<file path="src/rtl/stream_combiner_if.sv">
// Handshake bundle for the two-input stream combiner: A0 and A1 sink sides, B source side.
// The slave view belongs to the combiner; the master view belongs to whatever drives it.
interface stream_combiner_if #(
  parameter int WIDTH0 = 32,
  parameter int WIDTH1 = 32
);
  logic                     iValid_AM0;
  logic                     oReady_AM0;
  logic [WIDTH0-1:0]        iData_AM0;
  logic                     iValid_AM1;
  logic                     oReady_AM1;
  logic [WIDTH1-1:0]        iData_AM1;
  logic                     oValid_BM;
  logic                     iReady_BM;
  logic [WIDTH1+WIDTH0-1:0] oData_BM;

  modport slave (
    input  iValid_AM0, iData_AM0,
    input  iValid_AM1, iData_AM1,
    input  iReady_BM,
    output oReady_AM0, oReady_AM1,
    output oValid_BM, oData_BM
  );

  modport master (
    output iValid_AM0, iData_AM0,
    output iValid_AM1, iData_AM1,
    output iReady_BM,
    input  oReady_AM0, oReady_AM1,
    input  oValid_BM, oData_BM
  );
endinterface

</file>
<file path="src/rtl/stream_combiner.sv">
// Joins one beat from A0 and one from A1 into a single B beat {A0, A1}.
// One holding slot per input; registered output stage, either main+skid (BURST="yes") or a single entry.
module stream_combiner #(
  parameter int    WIDTH0 = 32,
  parameter int    WIDTH1 = 32,
  parameter string BURST  = "yes"
) (
  input  logic             iCLK,
  input  logic             iRST,
  stream_combiner_if.slave bus
);
  localparam int WOUT = WIDTH1 + WIDTH0;

  logic              slot0V;
  logic              slot1V;
  logic [WIDTH0-1:0] slot0D;
  logic [WIDTH1-1:0] slot1D;
  logic              mainV;
  logic [WOUT-1:0]   mainD;
  logic              outRdy;
  logic              joinNow;
  logic              accept0;
  logic              accept1;
  logic              drain;
  logic [WOUT-1:0]   joinD;

  assign joinNow = slot0V && slot1V && outRdy;
  assign joinD   = {slot0D, slot1D};
  assign drain   = mainV && bus.iReady_BM;

  // Readies come from registered state only; the reset term forces them low during reset.
  assign bus.oReady_AM0 = iRST && (!slot0V || joinNow);
  assign bus.oReady_AM1 = iRST && (!slot1V || joinNow);
  assign accept0        = bus.iValid_AM0 && bus.oReady_AM0;
  assign accept1        = bus.iValid_AM1 && bus.oReady_AM1;

  assign bus.oValid_BM = mainV;
  assign bus.oData_BM  = mainD;

  always_ff @(posedge iCLK or negedge iRST) begin
    if (!iRST) begin
      slot0V <= 1'b0;
      slot0D <= '0;
      slot1V <= 1'b0;
      slot1D <= '0;
    end else begin
      if (accept0) begin
        slot0D <= bus.iData_AM0;
        slot0V <= 1'b1;
      end else if (joinNow) begin
        slot0V <= 1'b0;
      end
      if (accept1) begin
        slot1D <= bus.iData_AM1;
        slot1V <= 1'b1;
      end else if (joinNow) begin
        slot1V <= 1'b0;
      end
    end
  end

  generate
    if (BURST == "yes") begin : genBurst
      logic            skidV;
      logic [WOUT-1:0] skidD;

      assign outRdy = !skidV;

      // A join is only possible with the skid empty, so skid refill and join never coincide.
      always_ff @(posedge iCLK or negedge iRST) begin
        if (!iRST) begin
          mainV <= 1'b0;
          mainD <= '0;
          skidV <= 1'b0;
          skidD <= '0;
        end else if (drain) begin
          if (skidV) begin
            mainD <= skidD;
            skidV <= 1'b0;
          end else if (joinNow) begin
            mainD <= joinD;
          end else begin
            mainV <= 1'b0;
          end
        end else if (joinNow) begin
          if (!mainV) begin
            mainD <= joinD;
            mainV <= 1'b1;
          end else begin
            skidD <= joinD;
            skidV <= 1'b1;
          end
        end
      end
    end else begin : genSingle
      assign outRdy = !mainV;

      always_ff @(posedge iCLK or negedge iRST) begin
        if (!iRST) begin
          mainV <= 1'b0;
          mainD <= '0;
        end else if (drain) begin
          mainV <= 1'b0;
        end else if (joinNow) begin
          mainD <= joinD;
          mainV <= 1'b1;
        end
      end
    end
  endgenerate
endmodule

</file>
<file path="src/flat_wrapper.sv">
// flat-port wrapper written by rule: the top's interface ports become plain ports
module stream_combiner_flat 
#(
  parameter int    WIDTH0 = 32,
  parameter int    WIDTH1 = 32,
  parameter string BURST  = "   "
)
  (iCLK, iRST, bus_iValid_AM0, bus_iData_AM0, bus_iValid_AM1, bus_iData_AM1, bus_iReady_BM, bus_oReady_AM0, bus_oReady_AM1, bus_oValid_BM, bus_oData_BM);
  stream_combiner_if #(.WIDTH0(WIDTH0), .WIDTH1(WIDTH1)) bus_i ();
  input  logic iCLK;
  input  logic iRST;
  input wire logic [$bits(bus_i.iValid_AM0)-1:0] bus_iValid_AM0;
  input wire logic [$bits(bus_i.iData_AM0)-1:0] bus_iData_AM0;
  input wire logic [$bits(bus_i.iValid_AM1)-1:0] bus_iValid_AM1;
  input wire logic [$bits(bus_i.iData_AM1)-1:0] bus_iData_AM1;
  input wire logic [$bits(bus_i.iReady_BM)-1:0] bus_iReady_BM;
  output wire logic [$bits(bus_i.oReady_AM0)-1:0] bus_oReady_AM0;
  output wire logic [$bits(bus_i.oReady_AM1)-1:0] bus_oReady_AM1;
  output wire logic [$bits(bus_i.oValid_BM)-1:0] bus_oValid_BM;
  output wire logic [$bits(bus_i.oData_BM)-1:0] bus_oData_BM;
  assign bus_i.iValid_AM0 = bus_iValid_AM0;
  assign bus_i.iData_AM0 = bus_iData_AM0;
  assign bus_i.iValid_AM1 = bus_iValid_AM1;
  assign bus_i.iData_AM1 = bus_iData_AM1;
  assign bus_i.iReady_BM = bus_iReady_BM;
  assign bus_oReady_AM0 = bus_i.oReady_AM0;
  assign bus_oReady_AM1 = bus_i.oReady_AM1;
  assign bus_oValid_BM = bus_i.oValid_BM;
  assign bus_oData_BM = bus_i.oData_BM;
  stream_combiner #(.WIDTH0(WIDTH0), .WIDTH1(WIDTH1), .BURST(BURST)) u_core (.iCLK(iCLK), .iRST(iRST), .bus(bus_i));
endmodule
</file>
<file path="config.mk">
export PLATFORM = ihp-sg13g2
export DESIGN_NAME = stream_combiner_flat
export DESIGN_NICKNAME = d
export VERILOG_FILES = /design/src/rtl/stream_combiner_if.sv /design/src/rtl/stream_combiner.sv /design/src/flat_wrapper.sv
export SDC_FILE = /design/constraint.sdc
export NUM_CORES = 1
export LEC_CHECK = 0
export BUFFER_PORTS_ARGS = -buffer_cell sg13g2_buf_2
export CAP_MARGIN = 20
export CORE_UTILIZATION = 53
export CTS_CLUSTER_DIAMETER = 60
export CTS_CLUSTER_SIZE = 6
export DETAILED_ROUTE_END_ITERATION = 6
export PLACE_DENSITY = 0.87
export REMOVE_ABC_BUFFERS = 1
export SLEW_MARGIN = 20
export SYNTH_ARGS = -nofsm -noshare
export SYNTH_HDL_FRONTEND = slang
export SYNTH_SLANG_ARGS = --single-unit
</file>
<file path="constraint.sdc">
create_clock -name iCLK -period 1.2 [get_ports iCLK]
set_input_delay 0.12 -clock iCLK [delete_from_list [all_inputs] [get_ports iCLK]]
set_output_delay 0.12 -clock iCLK [all_outputs]
set_load 0.05 [all_outputs]
</file>
==> parameters.txt, run 1 <==
Parameter                              Value

Outcome
  Result of the run    finished with violations
  Failing checks    max-fanout violations, negative setup slack

Logic synthesis
  Compound-gate portion of the synthesized area    0.418%
  Post-synthesis instance area    approximately 9100 um2
  Fraction of the yosys area taken by sequential cells    70.5%
  Area fraction in and, or, nand and nor cells after synthesis    0.916%
  Count of yosys warnings during synthesis    1
  Number of storage elements in the synthesis netlist    between 100 and 150
  Mapped Cells    287
  Xor and xnor area share after synthesis    0%
  Number of unique standard cell types used by synthesis    12
  Avg Cell Area, Syn    31.7 um2
  Dominant combinational cell family by area after synthesis    multiplexers
  Multiplexer area fraction after synthesis    25.5%

Routing
  Detail Route Metal3 WL    roughly 8100 um
  Initial DRT Pass Iterations    4
  Wire length reported by the detailed router    ~19000 um
  Drt initial violations    about 140
  Routed via count divided by cell count    5.66
  Average wire per cell in the routed design    32.4 um
  Routed via count    3380
  Residual DRC count    0
  DRT Metal2 WL    10800 um
  Antenna Violating Nets Remaining    0
  Metal4 routed wirelength    approximately 440 um

Critical path
  Worst path arrival time    1.15 ns
  Data required time of the critical path    1.08 ns
  Slowest stage cell, crit path    dfrbpq_1
  Largest fanout of any net on the critical path    3
  Sort of element at the end of the critical path    output pin
  CP most frequent cell    buf_8
  Worst path cell trace    nand3b_1 -> buf_2 -> buf_8 -> nand2_2 -> and2_2 -> buf_8
  Worst setup path category    flip-flop to output pin
  Register-to-register path setup slack    0.01 ns
  Startpoint class of the critical path    flip-flop
  Number of cells on the worst reg-to-reg path    7
  Highest cell delay on the worst timing path    0.19 ns

Clock network
  Insertion delay to the later sink of the worst-skew pair    0.43 ns
  Maximum clock insertion buffer count    3
  TritonCTS clock tree    built
  Inserted Clock Buffers    49
  Clock input transition at the sequential cells of the worst setup and hold paths    approximately 0.04 ns
  Total clock sinks    between 100 and 150
  H-tree levels    5
  Clock root buffer master    buf_4

Die
  Floorplan die area    27600 um2
  Tapcell count    0
  Standard-cell row count    34
  Die span in y    166 um
  I/O pin count    136
  Core area    16800 um2
  Initial core utilization    approximately 54%
  Die X    166 um

Power and ir drop
  Maximum vdd ir drop    roughly 11 mV
  Leakage power    approximately 390 nW
  Power per cell area    1450 nW/um2
  Total power draw    18.6 mW

Placed design
  Final estimated routing congestion in global placement    0.572
  Placed Instance Area    10600 um2
  Port bufs    135
  DP Wirelength    12700 um

Timing
  Final Hold Viols    0
  Final worst path period share    106%
  Setup slack of the critical path after layout    -0.0740 ns
  Unrepaired setup endpoints after global routing    true
  Transition time at the pin with the least slew margin    about 0.26 ns
  Layout Skew    0.00963 ns
  Upper clock frequency limit    roughly 780 MHz
  Pins over their fanout limit    1
  Final setup fails    2
  Worst slew slack as a fraction of its limit    89.6%
  Period minus WS final    around 1.3 ns
  WHS    0.139 ns
  Number of pins with negative max-slew slack in the final report    0

Global routing
  First-pass GRT wire length    approximately 30000 um
  Global route total overflow    0
  Maximum number of pins on one net before global-route repair    17
  Number of global-route vias before repair    3892
  Number of antenna violations at the first check in global routing    0
  Total Routing Usage GR    9.61%

Finish
  Layout Cell Area excl Fill    12800 um2
  Number of fill cells    ~560
  Final core occ    76.4%
  Fraction of final layout cells with drive strength greater than 1    36.3%
  ANT cells    0
  Net count reported at finish    between 600 and 700
  Leading cell type in the layout, fill and taps excluded    buf_2
  Relative area change from synthesis to final layout    40.7%
  Highest-count cells in the layout ignoring fill and taps    buf_2 (147), dfrbpq_1 (130), mux2_1 (128), dlygate4sd3_1 (70), buf_1 (41)

Hold path
  WHS Path Cells    5
  Type of the tightest min-delay check    input port to flip-flop

Job
  Max_cap viols    0
==> layer usage <==
layer / global-route usage (%) / part of all wire [%]
Metal4: 0.312 / 2.3
Metal2: 25.4 / 56
Metal5: 0 / 0
Metal3: 14.1 / 42
==> state kept, by name, summed over array words and instances, names as in the netlist <==
name / flops
u_core.bus.oData_BM: 64
u_core.bus.oValid_BM: 1
u_core.slot0V: 1
u_core.slot0D: 32
u_core.slot1D: 32
u_core.slot1V: 1
==> where the power goes <==
group	switching [mW]	internal, mW
clock	1.23	1.99
sequential	0.794	8.87
combinational	3.09	2.59
total	5.11	13.5
==> stage by stage <==
stage	setup WS [ns]	TNS, ns	cells
finish	-0.0740	-0.136	597
global route	-0.153	-0.656	597
CTS	-0.0870	-0.104	591
global placement	0.0634	0	458
detailed placement	-0.0103	-0.0333	459
floorplan	-2.87	-212.83	273
==> timing repair <==
item,CTS,global route
endpoints found under the hold margin,70,0
pin swaps,2,2
resized for setup,13,11
setup buffers,10,9
hold buffers,70,0
endpoints found under the setup margin,6,88
==> kinds of logic after synthesis <==
family | count (synthesis)
DFF | 131
muxes | 128
AOI/OAI and AO/OA | 3
and+or+nand+nor | 10
buffers and inverters | 15
==> synthesized netlist by cell type <==
cell | number | share of area (%)
nand3b_1 | 1 | 0.14
dfrbpq_1 | 131 | 70
buf_8 | 6 | 1.6
and2_1 | 2 | 0.20
o21ai_1 | 1 | 0.10
nand2_1 | 6 | 0.48
inv_1 | 1 | 0.060
nand2b_1 | 1 | 0.10
a21oi_2 | 2 | 0.32
buf_2 | 3 | 0.30
buf_4 | 5 | 0.80
mux2_1 | 128 | 25
==> area by class of cell <==
type / count / area [um2] / share of cell area [%]
clock inverter: 3 / 16.3 / 0.127
inverter: 1 / 5.44 / 0.0425
sequential: 131 / 6420 / 50.1
timing repair buffer: 272 / 3060 / 23.9
clock buffer: 49 / 856 / 6.68
multi-input combinational: 141 / 2460 / 19.2
==> worst max-delay path, delay by kind of cell, from the launching register on <==
family	cells	cell delay (ns)
flops	1	0.19
buf+inv	3	0.28
simple gates	3	0.27
==> final timing paths <==
path                                 startpoint                 endpoint
setup reg to reg           u_core.bus.oValid_BM        u_core.slot1D[24]
hold reg to reg               u_core.slot1D[14]  u_core.bus.oData_BM[14]
max in group asynchronous                  iRST  u_core.bus.oData_BM[44]
hold / removal                             iRST        u_core.slot1D[25]
setup / recovery           u_core.bus.oValid_BM           bus_oReady_AM0
min in group asynchronous                  iRST        u_core.slot0D[31]
(Power assumes the default switching activity.)
==> inputs of run 2 (changes only) <==
--- a/config.mk
+++ b/config.mk
@@ -5,13 +5,14 @@
 export SDC_FILE = /design/constraint.sdc
 export NUM_CORES = 1
 export LEC_CHECK = 0
-export BUFFER_PORTS_ARGS = -buffer_cell sg13g2_buf_2
 export CAP_MARGIN = 20
-export CORE_UTILIZATION = 53
+export CORE_MARGIN = 35
+export CORE_UTILIZATION = 45
 export CTS_CLUSTER_DIAMETER = 60
 export CTS_CLUSTER_SIZE = 6
 export DETAILED_ROUTE_END_ITERATION = 6
-export PLACE_DENSITY = 0.87
+export DONT_BUFFER_PORTS = 1
+export PLACE_DENSITY = 0.68
 export REMOVE_ABC_BUFFERS = 1
 export SLEW_MARGIN = 20
 export SYNTH_ARGS = -nofsm -noshare
==> parameters.txt, run 2 (synthesized netlist as in run 1, its figures left out) <==
Parameter                              Value

Routing
  Residual DRC count    0
  Detail Route Metal3 WL    9200 um
  Antenna Violating Nets Remaining    0
  Wire length reported by the detailed router    18300 um
  Routed via count    2629
  Routed via count divided by cell count    between 6 and 7
  Initial DRT Pass Iterations    4
  Highest signal layer in the routed design    Metal3
  DRT Metal2 WL    9060 um
  Drt initial violations    138
  Average wire per cell in the routed design    43.7 um
  Metal4 routed wirelength    0 um

Timing
  WHS    -0.129 ns
  Final Hold Viols    133
  Pins over their fanout limit    1
  Final worst path period share    97.3%
  Final setup fails    0
  Layout Skew    0.0106 ns
  Setup slack of the critical path after layout    0.0326 ns
  Period minus WS final    1.17 ns
  Number of pins with negative max-slew slack in the final report    0
  Transition time at the pin with the least slew margin    0.277 ns
  Worst slew slack as a fraction of its limit    88.9%
  Summed negative setup slack over all endpoints    0 ns
  Upper clock frequency limit    857 MHz
  Unrepaired setup endpoints after global routing    true

Power and ir drop
  Maximum vdd ir drop    9.24 mV
  Power per cell area    1680 nW/um2
  Switching power of the nets    5.09 mW
  Total power draw    19.8 mW
  Share of total power in sequential cells    about three fifths
  Comb pwr share    13.2%
  Internal power    approximately 15 mW
  Clock power frac    28.0%
  Leakage power    603 nW
  Switching share of total power    25.7%

Global routing
  Number of global-route vias before repair    3036
  First-pass GRT wire length    between 20000 and 30000 um
  Global route total overflow    0
  Number of antenna violations at the first check in global routing    0
  Total Routing Usage GR    5.35%
  Maximum number of pins on one net before global-route repair    around 140

Critical path
  Worst setup path category    flip-flop to output pin
  Sort of element at the end of the critical path    output pin
  Highest cell delay on the worst timing path    0.20 ns
  Slowest stage cell, crit path    dfrbpq_2
  Data required time of the critical path    1.08 ns
  Cell family contributing the most delay on the critical path    simple AND/OR/NAND/NOR gates
  Startpoint class of the critical path    flip-flop
  Buffering stage count on the worst path with inverters included    2
  Worst path arrival time    1.05 ns
  Worst path cell trace    nand3b_1 -> buf_8 -> nand2_2 -> and2_2 -> buf_8
  Largest fanout of any net on the critical path    4
  CP most frequent cell    buf_8

Outcome
  Failing checks    negative hold slack, max-fanout violations
  Result of the run    finished with violations

Placed design
  Final estimated routing congestion in global placement    0.561
  Placed Instance Area    9120 um2
  Port bufs    0
  Number of placed instances, taps included    just under 300
  Worst setup slack before clock tree synthesis    0.0652 ns
  DP Wirelength    12600 um

Die
  Tapcell count    0
  Standard-cell row count    36
  Die span in y    212 um
  Initial core utilization    47.1%
  Core area    19300 um2
  Die X    212 um
  I/O pin count    approximately 140
  Floorplan die area    45100 um2

Hold path
  Type of the tightest min-delay check    input port to async pin

Finish
  Relative area change from synthesis to final layout    29.3%
  Flip-flop count of the largest register after layout    64
  Filler-free cell count of the finished design    418
  ANT cells    0
  Number of fill cells    a little over 800
  Highest-count cells in the layout ignoring fill and taps    mux2_1 (128), dfrbpq_1 (128), dlygate4sd3_1 (67), buf_8 (36), buf_16 (16)
  Net count reported at finish    486
  Fraction of final layout cells with drive strength greater than 1    17.2%
  Layout Cell Area excl Fill    about 12000 um2
  Final core occ    60.9%

Clock network
  Clock root buffer master    buf_8
  Inserted Clock Buffers    49
  Clock input transition at the sequential cells of the worst setup and hold paths    0.02 ns
  Hold buffers post-CTS    67
  TritonCTS clock tree    built
  Maximum clock insertion buffer count    3
  Total clock sinks    131
  Insertion delay to the later sink of the worst-skew pair    between 0.3 and 0.4 ns
  H-tree levels    5

Job
  Max_cap viols    0
run 2: timing repair:
action                                  4_1_cts  5_1_grt
resized for setup                             6        5
endpoints found under the hold margin       132      107
setup buffers                                 2        0
endpoints found under the setup margin        1       27
pin swaps                                     1        1
run 2: layer usage:
| layer | GRT usage, % | vias up |
|---|---|---|
| Metal1 | - | 1390 |
| Metal2 | 12.0 | 1239 |
| Metal3 | 9.64 | 0 |
| Metal5 | 0 | - |
| Metal4 | 0 | 0 |
run 2: worst paths after layout:
check                                  from  slack (ns)  depth (start not counted)                       to
max                           u_core.slot0V        0.03                          5           bus_oReady_AM0
min reg2reg                u_core.slot1D[2]        0.31                          1   u_core.bus.oData_BM[2]
min                                    iRST       -0.13                          0        u_core.slot0D[21]
max reg2reg                   u_core.slot0V        0.06                          6        u_core.slot0D[24]
min in group iCLK                      iRST       -0.03                          2            u_core.slot0V
max in group asynchronous              iRST        1.25                          0  u_core.bus.oData_BM[22]
run 2: power by group through the flow:
| stage | Combinational (mW) | Clock, mW | Sequential, mW |
|---|---|---|---|
| after floorplan | 2.05 | 0 | 11.1 |
| after global placement | 2.35 | 0 | 11.7 |
| after detailed placement | 2.43 | 0 | 11.7 |
| after CTS | 2.59 | 5.59 | 11.7 |
| after global routing | 2.83 | 5.82 | 11.9 |
| final | 2.61 | 5.53 | 11.6 |
run 2: cell type report:
cell class / instances / area (um2) / area share, %
clock buffer: 49 / 1500 / 12.8
clock inverter: 3 / 16.3 / 0.139
inverter: 1 / 5.44 / 0.0462
multi-input combinational: 141 / 2450 / 20.8
sequential: 131 / 6420 / 54.5
timing repair buffer: 93 / 1380 / 11.7
run 2: worst register-to-register path, stage by stage (launching register included):
cell and delay [ns]:
dfrbpq_2 0.20, nand3b_1 0.14, buf_1 0.13, a21oi_2 0.12, buf_8 0.12, buf_4 0.13, mux2_1 0.18
